The PDK used here is IHP SG13G2 with a modified .lib file: the timing, capacitance and power values were changed, while the .lef, .gds and wire RC files are unchanged. All results below are for the modified .lib, and differ from what the original PDK gives.

## config.mk

```make
export PLATFORM = ihp-sg13g2
export DESIGN_NAME = mc_control_fsm
export DESIGN_NICKNAME = d
export VERILOG_FILES = /design/src/rtl/mc_control_fsm.sv
export SDC_FILE = /design/constraint.sdc
export NUM_CORES = 1
export LEC_CHECK = 0
export BUFFER_PORTS_ARGS = -buffer_cell sg13g2_buf_1
export CAP_MARGIN = 5
export CORE_AREA = 18 18 81 84
export CTS_BUF_LIST = sg13g2_buf_16
export DETAILED_ROUTE_END_ITERATION = 7
export DIE_AREA = 0 0 99 102
export HOLD_SLACK_MARGIN = 0.12
export LIB_FILES = /design/modified/sg13g2_stdcell_typ_1p20V_25C.lib
export SLEW_MARGIN = 15
export SYNTH_ARGS = -nofsm -noshare
export SYNTH_HDL_FRONTEND = slang
export SYNTH_SLANG_ARGS = --single-unit
```

## constraint.sdc

```tcl
create_clock -name clk -period 0.8 [get_ports clk]
set_input_delay 0.04 -clock clk [delete_from_list [all_inputs] [get_ports clk]]
set_output_delay 0.04 -clock clk [all_outputs]
set_load 0.05 [all_outputs]
```

## src/rtl/mc_control_fsm.sv

```systemverilog
// ---------------------------------------------------------------------------
// mc_control_fsm
// Main control unit of the multicycle RV32I datapath. A Moore FSM steps
// each instruction through fetch / decode / execute / memory / writeback
// (3 to 5 cycles). It drives every datapath enable and mux select, and it
// drives imm_src to the immediate sign-extender downstream.
//
// Build option: define ILLEGAL_TRAP_EN to park unsupported opcodes in a
// TRAP state and to add the illegal_instr output. With the macro undefined,
// unsupported opcodes return to FETCH and behave as a NOP.
//
// Ports:
//   clk, rst_n     rising-edge clock, asynchronous active-low reset
//   op/funct3/funct7b5  instruction fields from the instruction register
//   zero           ALU zero flag (branch resolution)
//   pc_write, adr_src, mem_write, ir_write, reg_write   enables / selects
//   result_src, alu_src_a, alu_src_b, alu_control       mux selects / ALU op
//   imm_src        immediate format (I/S/B/J) for the sign-extender
//   state_o        current state (debug)
//   illegal_instr  high while trapped (ILLEGAL_TRAP_EN only)
// ---------------------------------------------------------------------------
module mc_control_fsm #(
    parameter int STATE_W = 4
) (
    input  logic               clk,
    input  logic               rst_n,
    input  logic [6:0]         op,
    input  logic [2:0]         funct3,
    input  logic               funct7b5,
    input  logic               zero,
    output logic               pc_write,
    output logic               adr_src,
    output logic               mem_write,
    output logic               ir_write,
    output logic [1:0]         result_src,
    output logic [1:0]         alu_src_a,
    output logic [1:0]         alu_src_b,
    output logic [2:0]         alu_control,
    output logic [1:0]         imm_src,
    output logic               reg_write,
    output logic [STATE_W-1:0] state_o
`ifdef ILLEGAL_TRAP_EN
    ,
    output logic               illegal_instr
`endif
);

    localparam logic [STATE_W-1:0] S_FETCH    = STATE_W'(4'd0);
    localparam logic [STATE_W-1:0] S_DECODE   = STATE_W'(4'd1);
    localparam logic [STATE_W-1:0] S_MEMADR   = STATE_W'(4'd2);
    localparam logic [STATE_W-1:0] S_MEMREAD  = STATE_W'(4'd3);
    localparam logic [STATE_W-1:0] S_MEMWB    = STATE_W'(4'd4);
    localparam logic [STATE_W-1:0] S_MEMWRITE = STATE_W'(4'd5);
    localparam logic [STATE_W-1:0] S_EXECUTER = STATE_W'(4'd6);
    localparam logic [STATE_W-1:0] S_EXECUTEI = STATE_W'(4'd7);
    localparam logic [STATE_W-1:0] S_ALUWB    = STATE_W'(4'd8);
    localparam logic [STATE_W-1:0] S_BEQ      = STATE_W'(4'd9);
    localparam logic [STATE_W-1:0] S_JAL      = STATE_W'(4'd10);
`ifdef ILLEGAL_TRAP_EN
    localparam logic [STATE_W-1:0] S_TRAP     = STATE_W'(4'd11);
`endif

    localparam logic [6:0] OP_LOAD  = 7'b0000011;
    localparam logic [6:0] OP_STORE = 7'b0100011;
    localparam logic [6:0] OP_RTYPE = 7'b0110011;
    localparam logic [6:0] OP_ITYPE = 7'b0010011;
    localparam logic [6:0] OP_BEQ   = 7'b1100011;
    localparam logic [6:0] OP_JAL   = 7'b1101111;

    localparam logic [1:0] ALUOP_ADD   = 2'b00;
    localparam logic [1:0] ALUOP_SUB   = 2'b01;
    localparam logic [1:0] ALUOP_FUNCT = 2'b10;

    logic [STATE_W-1:0] state_r;
    logic [STATE_W-1:0] next_state_s;
    logic [1:0]         aluop_s;
    logic               pc_update_s;
    logic               branch_s;

    // State register; reset returns to FETCH at once, aborting any instruction.
    always_ff @(posedge clk or negedge rst_n) begin
        if (!rst_n) begin
            state_r <= S_FETCH;
        end else begin
            state_r <= next_state_s;
        end
    end

    // Next-state logic.
    always_comb begin
        next_state_s = S_FETCH;
        case (state_r)
            S_FETCH:    next_state_s = S_DECODE;
            S_DECODE: begin
                case (op)
                    OP_LOAD, OP_STORE: next_state_s = S_MEMADR;
                    OP_RTYPE:          next_state_s = S_EXECUTER;
                    OP_ITYPE:          next_state_s = S_EXECUTEI;
                    OP_BEQ:            next_state_s = S_BEQ;
                    OP_JAL:            next_state_s = S_JAL;
`ifdef ILLEGAL_TRAP_EN
                    default:           next_state_s = S_TRAP;
`else
                    default:           next_state_s = S_FETCH;
`endif
                endcase
            end
            S_MEMADR: begin
                if (op == OP_LOAD) begin
                    next_state_s = S_MEMREAD;
                end else begin
                    next_state_s = S_MEMWRITE;
                end
            end
            S_MEMREAD:  next_state_s = S_MEMWB;
            S_EXECUTER: next_state_s = S_ALUWB;
            S_EXECUTEI: next_state_s = S_ALUWB;
            S_JAL:      next_state_s = S_ALUWB;
            S_MEMWB:    next_state_s = S_FETCH;
            S_MEMWRITE: next_state_s = S_FETCH;
            S_ALUWB:    next_state_s = S_FETCH;
            S_BEQ:      next_state_s = S_FETCH;
`ifdef ILLEGAL_TRAP_EN
            // Trap is sticky; only rst_n leaves it.
            S_TRAP:     next_state_s = S_TRAP;
`endif
            default:    next_state_s = S_FETCH;
        endcase
    end

    // Moore outputs per state; anything not set here stays 0.
    always_comb begin
        adr_src     = 1'b0;
        mem_write   = 1'b0;
        ir_write    = 1'b0;
        result_src  = 2'b00;
        alu_src_a   = 2'b00;
        alu_src_b   = 2'b00;
        reg_write   = 1'b0;
        aluop_s     = ALUOP_ADD;
        pc_update_s = 1'b0;
        branch_s    = 1'b0;
        case (state_r)
            S_FETCH: begin
                ir_write    = 1'b1;
                alu_src_b   = 2'b10;
                result_src  = 2'b10;
                pc_update_s = 1'b1;
            end
            S_DECODE: begin
                // Branch target PC+imm is precomputed here into ALUOut.
                alu_src_a = 2'b01;
                alu_src_b = 2'b01;
            end
            S_MEMADR: begin
                alu_src_a = 2'b10;
                alu_src_b = 2'b01;
            end
            S_MEMREAD: begin
                adr_src = 1'b1;
            end
            S_MEMWB: begin
                result_src = 2'b01;
                reg_write  = 1'b1;
            end
            S_MEMWRITE: begin
                adr_src   = 1'b1;
                mem_write = 1'b1;
            end
            S_EXECUTER: begin
                alu_src_a = 2'b10;
                aluop_s   = ALUOP_FUNCT;
            end
            S_EXECUTEI: begin
                alu_src_a = 2'b10;
                alu_src_b = 2'b01;
                aluop_s   = ALUOP_FUNCT;
            end
            S_ALUWB: begin
                reg_write = 1'b1;
            end
            S_BEQ: begin
                alu_src_a = 2'b10;
                aluop_s   = ALUOP_SUB;
                branch_s  = 1'b1;
            end
            S_JAL: begin
                alu_src_a   = 2'b01;
                alu_src_b   = 2'b10;
                pc_update_s = 1'b1;
            end
            default: begin
                aluop_s = ALUOP_ADD;
            end
        endcase
    end

    // ALU decoder; only R-type with funct7b5 subtracts (addi never does).
    always_comb begin
        alu_control = 3'b000;
        case (aluop_s)
            ALUOP_ADD: alu_control = 3'b000;
            ALUOP_SUB: alu_control = 3'b001;
            ALUOP_FUNCT: begin
                case (funct3)
                    3'b000: begin
                        if (op[5] & funct7b5) begin
                            alu_control = 3'b001;
                        end else begin
                            alu_control = 3'b000;
                        end
                    end
                    3'b010:  alu_control = 3'b101;
                    3'b110:  alu_control = 3'b011;
                    3'b111:  alu_control = 3'b010;
                    default: alu_control = 3'b000;
                endcase
            end
            default: alu_control = 3'b000;
        endcase
    end

    // Immediate format follows op in every state.
    always_comb begin
        imm_src = 2'b00;
        case (op)
            OP_STORE: imm_src = 2'b01;
            OP_BEQ:   imm_src = 2'b10;
            OP_JAL:   imm_src = 2'b11;
            default:  imm_src = 2'b00;
        endcase
    end

    assign pc_write = pc_update_s | (branch_s & zero);
    assign state_o  = state_r;

`ifdef ILLEGAL_TRAP_EN
    assign illegal_instr = (state_r == S_TRAP);
`endif

endmodule

```

## ihp-sg13g2_excerpts/config.mk

```make
# Excerpt of ihp-sg13g2/config.mk
# A value set with ?= is a default, which the design's own settings replace.
export DONT_USE_CELLS += \
sg13g2_lgcp_1 \
sg13g2_sighold \
sg13g2_slgcp_1 \
sg13g2_dfrbp_2
export IO_PLACER_V ?= Metal2
export IO_PLACER_H ?= Metal3
export MIN_ROUTING_LAYER    ?= Metal2
export MAX_ROUTING_LAYER    ?= Metal5
```

## ihp-sg13g2_excerpts/tech.lef

```lef
# Excerpt of ihp-sg13g2/lef/sg13g2_tech.lef
LAYER Metal1
  TYPE ROUTING ;
  DIRECTION HORIZONTAL ;
  PITCH 0.42 ;
  WIDTH 0.16 ;
END Metal1
LAYER Metal2
  TYPE ROUTING ;
  DIRECTION VERTICAL ;
  PITCH 0.48 ;
  WIDTH 0.20 ;
END Metal2
LAYER Metal3
  TYPE ROUTING ;
  DIRECTION HORIZONTAL ;
  PITCH 0.42 ;
  WIDTH 0.20 ;
END Metal3
LAYER Metal4
  TYPE ROUTING ;
  DIRECTION VERTICAL ;
  PITCH 0.48 ;
  WIDTH 0.20 ;
END Metal4
LAYER Metal5
  TYPE ROUTING ;
  DIRECTION HORIZONTAL ;
  PITCH 0.42 ;
  WIDTH 0.20 ;
END Metal5
# Excerpt of ihp-sg13g2/lef/sg13g2_stdcell.lef
SITE CoreSite
  CLASS CORE ;
  SIZE 0.48 BY 3.78 ;
END CoreSite
```

## ihp-sg13g2_excerpts/setRC.tcl

```tcl
# Excerpt of ihp-sg13g2/setRC.tcl
# kohm/um and pF/um, for estimates until the routed wires are extracted.
set_layer_rc -layer Metal2 -resistance 2.53519E-03 -capacitance 1.69121E-04
set_layer_rc -layer Metal3 -resistance 1.54329E-03 -capacitance 1.82832E-04
set_layer_rc -layer Metal4 -resistance 6.31424E-04 -capacitance 1.66454E-04
set_layer_rc -layer Metal5 -resistance 6.84051E-04 -capacitance 8.57431E-05
set_wire_rc -signal -resistance 2.07259E-03 -capacitance 1.73072E-04
set_wire_rc -clock -resistance 2.48603E-03 -capacitance 1.44812E-04
```

## ihp-sg13g2_excerpts/modified/cells.lib

```liberty
/* Modified .lib (not the original IHP SG13G2 values) */
/* An excerpt, not the whole library; the values are the modified ones that the flow read. Cells:
   for some kinds of gate, the type with the most total area after synthesis. Some cells of the
   worst setup path after layout are included. Some of that path's arcs have their delay table, with
   only the index points near the path's slews and loads. The other tables are samples, cut to their
   first index points. Everything else is left out. */
/* /design/modified/sg13g2_stdcell_typ_1p20V_25C.lib (modified) */
library (sg13g2_stdcell_typ_1p20V_25C) {
  delay_model : table_lookup;
  capacitive_load_unit (1,pf);
  leakage_power_unit : "1pW";
  time_unit : "1ns";
  voltage_unit : "1V";
  nom_voltage : 1.2;
  power_lut_template (POWER_7x7ds1) {
    variable_1 : input_transition_time;
    variable_2 : total_output_net_capacitance;
  }
  lu_table_template (TIMING_DELAY_7x7ds1) {
    variable_1 : input_net_transition;
    variable_2 : total_output_net_capacitance;
  }
  power_lut_template (passive_POWER_7x1ds1) {
    variable_1 : input_transition_time;
  }
  cell (sg13g2_a21oi_1) {
    area : 9.072;
    cell_leakage_power : 196.9;
    pin (Y) {
      direction : "output";
      function : "!((A1*A2)+B1)";
      timing () {
        related_pin : "A1";
        timing_sense : negative_unate;
        timing_type : combinational;
        cell_rise (TIMING_DELAY_7x7ds1) {
          index_1 ("0.0186, 0.0966, 0.174");
          index_2 ("0.001, 0.0234");
          values ( \
            "0.0487866, 0.185851", \
            "0.0755537, 0.219608", \
            "0.0902061, 0.24799" \
          );
        }
      }
      internal_power () {
        related_pin : "B1";
        rise_power (POWER_7x7ds1) {
          index_1 ("0.0186, 0.0966, 0.174");
          index_2 ("0.001, 0.0234, 0.039");
          values ( \
            "0.00310874, 0.003729, 0.00367178", \
            "0.00302634, 0.00338401, 0.00345059", \
            "0.00323981, 0.0032779, 0.00336038" \
          );
        }
      }
    }
    pin (A1) {
      direction : "input";
      capacitance : 0.00265225;
    }
    pin (A2) {
      direction : "input";
      capacitance : 0.00268355;
    }
    pin (B1) {
      direction : "input";
      capacitance : 0.0025329;
    }
  }
  cell (sg13g2_and2_1) {
    area : 9.072;
    cell_leakage_power : 185.774;
    pin (X) {
      direction : "output";
      function : "(A*B)";
      internal_power () {
        related_pin : "B";
        rise_power (POWER_7x7ds1) {
          index_1 ("0.0186, 0.0966");
          index_2 ("0.001, 0.0234, 0.039");
          values ( \
            "0.00770789, 0.00810488, 0.0081072", \
            "0.00746471, 0.00782009, 0.00791511" \
          );
        }
      }
    }
    pin (A) {
      direction : "input";
      capacitance : 0.00259341;
    }
    pin (B) {
      direction : "input";
      capacitance : 0.00258684;
    }
  }
  cell (sg13g2_and2_2) {
    area : 10.8864;
    pin (X) {
      direction : "output";
      function : "(A*B)";
      timing () {
        related_pin : "B";
        timing_sense : positive_unate;
        timing_type : combinational;
        cell_rise (TIMING_DELAY_7x7ds1) {
          index_1 ("0.0186, 0.0966");
          index_2 ("0.001, 0.0468, 0.078");
          values ( \
            "0.0846541, 0.160934, 0.204081", \
            "0.117586, 0.194557, 0.237758" \
          );
        }
      }
    }
    pin (A) {
      direction : "input";
      capacitance : 0.00258941;
    }
    pin (B) {
      direction : "input";
      capacitance : 0.00260428;
    }
  }
  cell (sg13g2_buf_1) {
    area : 7.2576;
    pin (X) {
      direction : "output";
      function : "A";
      timing () {
        related_pin : "A";
        timing_sense : positive_unate;
        timing_type : combinational;
        cell_rise (TIMING_DELAY_7x7ds1) {
          index_1 ("0.0186, 0.0966");
          index_2 ("0.039, 0.0648");
          values ( \
            "0.119168, 0.173114", \
            "0.144656, 0.198517" \
          );
        }
        cell_fall (TIMING_DELAY_7x7ds1) {
          index_1 ("0.0186, 0.0966");
          index_2 ("0.0234, 0.039");
          values ( \
            "0.0809182, 0.107081", \
            "0.106602, 0.132814" \
          );
        }
      }
    }
    pin (A) {
      direction : "input";
      capacitance : 0.00181071;
    }
  }
  cell (sg13g2_buf_8) {
    area : 23.5872;
    cell_leakage_power : 1544.7;
    pin (X) {
      direction : "output";
      function : "A";
    }
    pin (A) {
      direction : "input";
      capacitance : 0.00685262;
    }
  }
  cell (sg13g2_dfrbpq_1) {
    area : 48.9888;
    cell_leakage_power : 1056.77;
    pin (Q) {
      direction : "output";
      function : "IQ";
    }
    pin (CLK) {
      direction : "input";
      capacitance : 0.00229883;
      internal_power () {
        rise_power (passive_POWER_7x1ds1) {
          index_1 ("0.0186, 0.0966");
          values ( \
            "0.0178958, 0.01727" \
          );
        }
      }
    }
    pin (D) {
      direction : "input";
      capacitance : 0.00117828;
    }
    pin (RESET_B) {
      direction : "input";
      capacitance : 0.00422193;
    }
    ff (IQ,IQN) {
      clear : "RESET_B'";
      clocked_on : "CLK";
      next_state : "D";
    }
  }
  cell (sg13g2_dfrbpq_2) {
    area : 50.8032;
    pin (Q) {
      direction : "output";
      function : "IQ";
      timing () {
        related_pin : "CLK";
        timing_sense : non_unate;
        timing_type : rising_edge;
        cell_fall (TIMING_DELAY_7x7ds1) {
          index_1 ("0.0186, 0.0966, 0.174");
          index_2 ("0.001, 0.0468");
          values ( \
            "0.165128, 0.226877", \
            "0.202329, 0.264007", \
            "0.227391, 0.289064" \
          );
        }
      }
    }
    pin (CLK) {
      direction : "input";
      capacitance : 0.00230662;
    }
    pin (D) {
      direction : "input";
      capacitance : 0.00118132;
    }
    pin (RESET_B) {
      direction : "input";
      capacitance : 0.0042585;
    }
    ff (IQ,IQN) {
      clear : "RESET_B'";
      clocked_on : "CLK";
      next_state : "D";
    }
  }
  cell (sg13g2_inv_8) {
    area : 18.144;
    cell_leakage_power : 1249.43;
    pin (Y) {
      direction : "output";
      function : "!(A)";
      timing () {
        related_pin : "A";
        timing_sense : negative_unate;
        timing_type : combinational;
        cell_rise (TIMING_DELAY_7x7ds1) {
          index_1 ("0.0186, 0.0966, 0.174");
          index_2 ("0.001, 0.1872");
          values ( \
            "0.0171483, 0.0888593", \
            "0.0315521, 0.133366", \
            "0.0384335, 0.168696" \
          );
        }
      }
    }
    pin (A) {
      direction : "input";
      capacitance : 0.0222262;
    }
  }
  cell (sg13g2_nand3_1) {
    area : 9.072;
    cell_leakage_power : 209.244;
    pin (Y) {
      direction : "output";
      function : "!(A*B*C)";
      timing () {
        related_pin : "A";
        timing_sense : negative_unate;
        timing_type : combinational;
        cell_rise (TIMING_DELAY_7x7ds1) {
          index_1 ("0.0186, 0.0966, 0.174");
          index_2 ("0.001, 0.0234");
          values ( \
            "0.0207511, 0.0724036", \
            "0.0399283, 0.107218", \
            "0.0494444, 0.134884" \
          );
        }
      }
    }
    pin (A) {
      direction : "input";
      capacitance : 0.00334053;
    }
    pin (B) {
      direction : "input";
      capacitance : 0.00349101;
    }
    pin (C) {
      direction : "input";
      capacitance : 0.00345584;
    }
  }
  cell (sg13g2_nor2_1) {
    area : 7.2576;
    pin (Y) {
      direction : "output";
      function : "!(A+B)";
      timing () {
        related_pin : "A";
        timing_sense : negative_unate;
        timing_type : combinational;
        cell_rise (TIMING_DELAY_7x7ds1) {
          index_1 ("0.0186, 0.0966");
          index_2 ("0.001, 0.0234");
          values ( \
            "0.0239103, 0.0985627", \
            "0.037398, 0.116303" \
          );
        }
      }
    }
    pin (A) {
      direction : "input";
      capacitance : 0.00331434;
    }
    pin (B) {
      direction : "input";
      capacitance : 0.00318178;
    }
  }
  cell (sg13g2_nor3_1) {
    area : 9.072;
    cell_leakage_power : 257.678;
    pin (Y) {
      direction : "output";
      function : "!(A+B+C)";
    }
    pin (A) {
      direction : "input";
      capacitance : 0.00328197;
    }
    pin (B) {
      direction : "input";
      capacitance : 0.00329426;
    }
    pin (C) {
      direction : "input";
      capacitance : 0.00315965;
    }
  }
  cell (sg13g2_o21ai_1) {
    area : 9.072;
    cell_leakage_power : 264.678;
    pin (Y) {
      direction : "output";
      function : "!((A1+A2)*B1)";
      timing () {
        related_pin : "A1";
        timing_sense : negative_unate;
        timing_type : combinational;
        cell_rise (TIMING_DELAY_7x7ds1) {
          index_1 ("0.0186, 0.0966, 0.174");
          index_2 ("0.001, 0.0234, 0.039");
          values ( \
            "0.0648363, 0.216918, 0.321054", \
            "0.0924879, 0.248351, 0.352762", \
            "0.110467, 0.275252, 0.380045" \
          );
        }
      }
    }
    pin (A1) {
      direction : "input";
      capacitance : 0.00387728;
    }
    pin (A2) {
      direction : "input";
      capacitance : 0.00384169;
    }
    pin (B1) {
      direction : "input";
      capacitance : 0.00369107;
    }
  }
  cell (sg13g2_or2_2) {
    area : 10.8864;
    cell_leakage_power : 225.279;
    pin (X) {
      direction : "output";
      function : "(A+B)";
      timing () {
        related_pin : "A";
        timing_sense : positive_unate;
        timing_type : combinational;
        cell_rise (TIMING_DELAY_7x7ds1) {
          index_1 ("0.0186, 0.0966, 0.174");
          index_2 ("0.001, 0.0468, 0.078");
          values ( \
            "0.0379491, 0.0787666, 0.103649", \
            "0.0616295, 0.102885, 0.127758", \
            "0.0778061, 0.120283, 0.145115" \
          );
        }
      }
    }
    pin (A) {
      direction : "input";
      capacitance : 0.00186663;
    }
    pin (B) {
      direction : "input";
      capacitance : 0.00173556;
    }
  }
  cell (sg13g2_xnor2_1) {
    area : 14.5152;
    cell_leakage_power : 447.964;
    pin (Y) {
      direction : "output";
      function : "!(A^B)";
      timing () {
        related_pin : "A";
        timing_sense : non_unate;
        timing_type : combinational;
        cell_rise (TIMING_DELAY_7x7ds1) {
          index_1 ("0.0186, 0.0966");
          index_2 ("0.001, 0.0234");
          values ( \
            "0.0326377, 0.111849", \
            "0.0491627, 0.13115" \
          );
        }
      }
    }
    pin (A) {
      direction : "input";
      capacitance : 0.00500339;
    }
    pin (B) {
      direction : "input";
      capacitance : 0.0045286;
    }
  }
}
```

Results with the modified .lib:
; ---- Word-level counts from Yosys, hierarchy flattened
; Cells that the tools add are included.
[totals]
regBits = 4
elab_cells = 53
output_inout_bits = 20
inputBits = 14
[classes]
mux = 17
reduce_logical = 11
eq_ne = 21
bitwise_logic = 3
[op_table]
columns = cell, count
row1 = $pmux 4 s5, 2
row2 = $eq 4x3->1 const B, 4
row3 = $pmux 2 s2, 4
row4 = $eq 7x6->1 const B, 2
row5 = $eq 7x7->1 const B, 2
row6 = $eq 4x4->1 const B, 3
row7 = $pmux 3 s4, 1
row8 = $reduce_or 2->1, 6
row9 = $eq 4x2->1 const B, 2
row10 = $eq 7x2->1 const B, 1
row11 = $eq 7x5->1 const B, 1
row12 = $mux 1, 7
row13 = $eq 3x3->1 const B, 2
row14 = $pmux 2 s3, 1
row15 = $pmux 3 s2, 1
row16 = $reduce_or 3->1, 2
row17 = $eq 4x1->1 const B, 1
row18 = $logic_not 4->1, 1
row19 = $reduce_or 4->1, 1
row20 = $eq 3x2->1 const B, 1
row21 = $logic_not 3->1, 1
row22 = $mux 3, 1
row23 = $and 1x1->1, 2
row24 = $eq 2x1->1 const B, 1
row25 = other kinds (2), 2

; ---- Logic depth before layout (Yosys ltp)
[depth]
depth_word = 5
mapped_depth = 5
ltp_nobuf = 4

; ---- Worst setup path after synthesis
; Ideal clock, no wire load.
[synth_timing]
path_type = flip-flop to output port
startpoint = register state_r[2] (netlist: state_o[2])
endpoint = output port alu_control[0]
arrival_ps = 955
required_time_ps = 760
setup_slack_ps = -195
path_buffers = 1
stages_incl_launch_ff = 5
path_cell_list = dfrbpq_1 buf_8 nor2b_2 nand3b_1 o21ai_1
[synth_via]
elab_chain_len = 5
elab_cells_between_ends = 8
classes_between = eq/ne: 5 / mux: 2 / reduce/logical: 1
[synth_rtl]
columns = element, line_no
row1 = from (decl), 74  ; logic [STATE_W-1:0] state_r;
row2 = from (signal assigned), 85  ; state_r <= next_state_s;
row3 = $eq 4x3->1, 143  ; case (state_r)
row4 = $reduce_or 2->1 (no line), --
row5 = $pmux 2 s2 *, 143
row6 = $eq 2x2->1 or $eq 2x1->1 (tied branches), 201  ; case (aluop_s)
row7 = $pmux 3 s2 *, 201
row8 = to (decl), 38  ; output logic [2:0] alu_control,
; Mark *: on every way between the ends. The rest lies on a longest branch, timed or not.

; ---- Final worst setup path
[layout_timing]
startpoint = register state_r[0] (netlist: state_o[0])
endpoint = output port result_src[1]
[layout_via]
elab_chain_len = 2
elab_cells_between_ends = 3
classes_between = eq/ne: 1 / mux: 1 / reduce/logical: 1
[layout_rtl]
columns = element, line_no
row1 = $eq 4x3->1 or $logic_not 4->1 (tied branches), 143
row2 = $pmux 2 s2 *, 143
row3 = to (decl), 35  ; output logic [1:0] result_src,
; Marks and branches as above.

; ---- The excerpt's cells in the synthesized netlist
[synth_cell_usage]
columns = cell, count, area_um2
row1 = dfrbpq_1, 4, 196.0
row2 = a21oi_1, 9, 81.6
row3 = and2_1, 7, 63.5
row4 = nor3_1, 6, 54.4
row5 = nor2_1, 7, 50.8
row6 = buf_8, 2, 47.2
row7 = nand3_1, 5, 45.4
row8 = o21ai_1, 5, 45.4
row9 = xnor2_1, 2, 29.0
row10 = inv_8, 1, 18.1
row11 = or2_2, 1, 10.9
row12 = buf_1, 1, 7.3
row13 = types not in the excerpt (14), 25, 284.9
row14 = all cells, 75, 934.4

; ---- Worst setup path after layout, arc by arc
; With extracted wires. A load is pins plus wire; the timer also models wire resistance, so a delay can differ from the table's value at that load.
[layout_launch]
path_type = flip-flop to output port
launch_clk_at_ns = 0.0822
[layout_arcs]
columns = cell, arc, edge_in_out, wire_delay_in_ns, input_slew_ns, fanout, load_pF, cell_delay_ns, out_arrival_ns
row1 = dfrbpq_2, CLK -> Q, rise -> fall, 0.0000, 0.0118, 2, 0.0245, 0.1934, 0.2756
row2 = buf_1, A -> X, fall -> fall, 0.0001, 0.0494, 7, 0.0312, 0.1038, 0.3795
row3 = nor2_1, A -> Y, fall -> rise, 0.0005, 0.0768, 4, 0.0177, 0.0919, 0.4719
row4 = and2_2, B -> X, rise -> rise, 0.0001, 0.0921, 2, 0.0067, 0.1252, 0.5973
row5 = buf_1, A -> X, rise -> rise, 0.0001, 0.0329, 1, 0.0529, 0.1523, 0.7497
[layout_capture]
arrival_ns = 0.7504
required_time_ns = 0.7600
setup_slack_ns = 0.0096

Results with the modified .lib:
==> flow_metrics.env <==
export IMPL_htree_levels=1
export IMPL_cell_internal_pwr_mw=1.60
export IMPL_timing_critical_path_slowest_stage_cell="sg13g2_dfrbpq_2"
export IMPL_seq_power_share_pct=23.7
export IMPL_crit_path_start_kind="flop"
export IMPL_number_of_buffers_added_to_fix_hold_violations_after_cts=0
export IMPL_place_hpwl_mm=2.27
export IMPL_routabilityCongestion=0.534
export IMPL_routed_wirelength_mm=2.58
export IMPL_setup_worst_path_end_class="primary output"
export IMPL_initial_antenna_violation_count=0
export IMPL_worst_reg_to_reg_cells=4
export IMPL_stdcell_count=112
export IMPL_fmaxAchievable_mhz=1270
export IMPL_finalCoreUtilization_pct=32.7
export IMPL_worst_ep_required_time_ns=0.76
export IMPL_drv_fanout=0
export IMPL_initial_utilization_pct=23.3
export IMPL_min_delay_path_class="primary input to async pin"
export IMPL_synth_top_cell_by_area="sg13g2_dfrbpq_1"
export IMPL_drt_antenna_violating_nets=0
export IMPL_cp_slowest_stage_delay_ns=0.19
export IMPL_avgRoutedWirePerCell_um=23.1
export IMPL_power_density_mw_per_mm2=1750
export IMPL_worst_path_max_fanout=7
export IMPL_finish_net_count=128
export IMPL_maxSlewViolCount=0
export IMPL_clock_skew_ns=0.000203
export IMPL_combinationalPowerShare_pct=38.3
export IMPL_dr_total_vias=618
export IMPL_tapcell_inserted=0
export IMPL_rows=17
export IMPL_final_hold_viol_count=0
export IMPL_post_drt_via_cell_ratio=5.52
export IMPL_mapped_cells=75
export IMPL_launch_point_of_the_critical_path="state_o[0]$_DFF_PN0_"
export IMPL_ys_seq_elements=4
export IMPL_rsz0062_at_grt="yes"
export IMPL_power_share_clock_pct=38.0
export IMPL_drive_gt1_share_pct=23.2
export IMPL_ys_warnings_count=1
export IMPL_grt_start_max_net_pins=9
export IMPL_power_share_switching_pct=30.1
export IMPL_cts_reportedPaths_clkPinSlew_ns=0.01
export IMPL_run_status="finished, final reports clean"
export IMPL_synth_cell_type_count=26
export IMPL_layout_area_overhead_vs_synth_pct=40.2
export IMPL_first_global_vias=634
export IMPL_ctsLongestPathBuffers=2
export IMPL_tritoncts_num_sinks=4
export IMPL_num_fill_cells=280
export IMPL_globalRouteTotalUtil_pct=3.74
export IMPL_cts_tree="done"
export IMPL_synth_top_cell_area_share_pct=21.0
export IMPL_vdd_ir_drop_worst_uv=4920
export IMPL_placed_cell_count=109
export IMPL_cell_type_group_with_the_largest_total_delay_on_the_critical_path="buffers and inverters"
export IMPL_cts_root_buffer="sg13g2_buf_16"
export IMPL_leftover_overflow_at_the_end_of_global_routing=0
export IMPL_mappedNetlistNets=89
export IMPL_drt_initial_drc_count=28
export IMPL_drt_pre_antenna_iters=4
export IMPL_seq_area_frac_synth_pct=21.0
export IMPL_critical_path_cell_chain="buf_1, nor2_1, and2_2, buf_1"
export IMPL_final_worst_path_cycle_share_pct=98.8
export IMPL_timing_critical_path_depth=4
export IMPL_die_area_mm2=0.0101
export IMPL_worst_r2r_startpoint="state_o[1]$_DFF_PN0_"
export IMPL_relSlewSlack_pct=93.1
export IMPL_coreArea_mm2=0.00401
export IMPL_switchingPower_mw=0.688
export IMPL_grt_first_pass_wirelength_mm=4.18
export IMPL_static_leakage_power_nw=247
export IMPL_critical_path_class="flop to primary output"
export IMPL_critical_path_reg2reg_endpoint="state_o[1]$_DFF_PN0_"
export IMPL_largest_reg_flops=4
export IMPL_netlist_area_um2=934
export IMPL_critical_path_endpoint="result_src[1]"
export IMPL_fin_crit_ns=0.790
export IMPL_cts_inserted_buffers=3
export IMPL_setup_violations=0
export IMPL_num_io_pins=34
export IMPL_remaining_drc_errors=0
export IMPL_critPathArrivalTime_ns=0.75
export IMPL_synth_avg_cell_area_um2=12.5
export IMPL_diodes=0
export IMPL_cpMostUsedCell="sg13g2_buf_1"
export IMPL_ys_top_cells_by_area="sg13g2_dfrbpq_1 21%, sg13g2_a21oi_1 8.7%, sg13g2_and2_1 6.8%"
export IMPL_cap_violations=0
export IMPL_worst_slew_pin_slew_ns=0.172
export IMPL_path_buf_inv=2
export IMPL_die_h_um=102
export IMPL_placement_io_buffers=33
export IMPL_insertion_delay_ns=0.08
export IMPL_setup_slack_on_the_worst_flop_to_flop_path_ns=0.11
export IMPL_die_width_um=99
## synthesized netlist by cell type
cell and instances:
sg13g2_nor2b_2 1, sg13g2_nand2_2 1, sg13g2_buf_4 2, sg13g2_nor2_2 1
sg13g2_nor2b_1 2, sg13g2_nand2b_1 4, sg13g2_and2_1 7, sg13g2_nand3b_1 2
sg13g2_o21ai_1 5, sg13g2_nor4_2 1, sg13g2_nor2_1 7, sg13g2_a21oi_1 9
sg13g2_buf_8 2, sg13g2_dfrbpq_1 4, sg13g2_nand2b_2 1, sg13g2_nor4_1 3
sg13g2_buf_1 1, sg13g2_xnor2_1 2, sg13g2_nor3_2 1, sg13g2_inv_8 1
sg13g2_nand4_1 1, sg13g2_xor2_1 2, sg13g2_or2_2 1, sg13g2_inv_1 3
sg13g2_nand3_1 5, sg13g2_nor3_1 6
## cells in the final DEF, fill, tap and decap left out, types with 4 or more instances in the layout
master and n:
sg13g2_dfrbpq_2 4, sg13g2_o21ai_1 5, sg13g2_and2_1 6, sg13g2_buf_2 7, sg13g2_nand3_1 5, sg13g2_buf_1 32
sg13g2_nand2b_1 4, sg13g2_nor3_1 5, sg13g2_nor2_1 7, sg13g2_a21oi_1 7
## worst min path at each step
stage	endpoint	from	cells after the start
detailed placement	state_o[0]$_DFF_PN0_	rst_n	1
global placement	state_o[0]$_DFF_PN0_	rst_n	1
global route	state_o[0]$_DFF_PN0_	rst_n	1
floorplan	alu_control[2]	funct3[0]	1
finish	state_o[1]$_DFF_PN0_	rst_n	1
CTS	state_o[0]$_DFF_PN0_	rst_n	1
## logic make-up (layout without fill, tap and decap cells)
group,after synthesis,in the layout,synth area share (%)
simple gates,44,44,46.6
compound gates,14,14,13.6
buf+inv,9,46,12.6
xor+xnor,4,4,6.21
flops,4,4,21.0
## what timing repair did
item | in CTS | in global routing
resized for setup | 0 | 7
setup endpoints to repair | 2 | 9
gates cloned | 0 | 0
setup buffers | 0 | 0
## power by group through the flow
stage	logic (mW)	clock network [mW]	registers (mW)
floorplan	0.689	0	0.579
CTS	0.860	0.875	0.543
detailed placement	0.858	0	0.544
finish	0.877	0.868	0.542
global route	0.948	0.891	0.545
global placement	0.863	0	0.544
## area by class of cell
cell class,count,area [µm²],share of cell area [%]
Clock buffer,3,136,10.4
Inverter,4,34.5,2.63
Multi-Input combinational cell,62,640,48.9
Sequential cell,4,203,15.5
Timing Repair Buffer,39,296,22.6
## through the flow
stage	setup TNS (ns)	instance area [µm²]	setup WS, ns	power [mW]	hold slack (ns)
2_1_floorplan	-0.146	971	-0.116	1.27	0.121
3_3_place_gp	0	1160	0.0765	1.41	0.244
3_5_place_dp	0	1160	0.0895	1.40	0.248
4_1_cts	-0.00792	1300	-0.00442	2.28	0.162
5_1_grt	-0.0901	1310	-0.0453	2.38	0.170
6_report	0	1310	0.00963	2.29	0.161
## routing by layer
metal	global-route usage (%)	routed length [µm]
Metal2	8.98	1390
Metal4	0	31
Metal5	0	0
Metal3	6.24	1160
(Power assumes the default switching activity.)
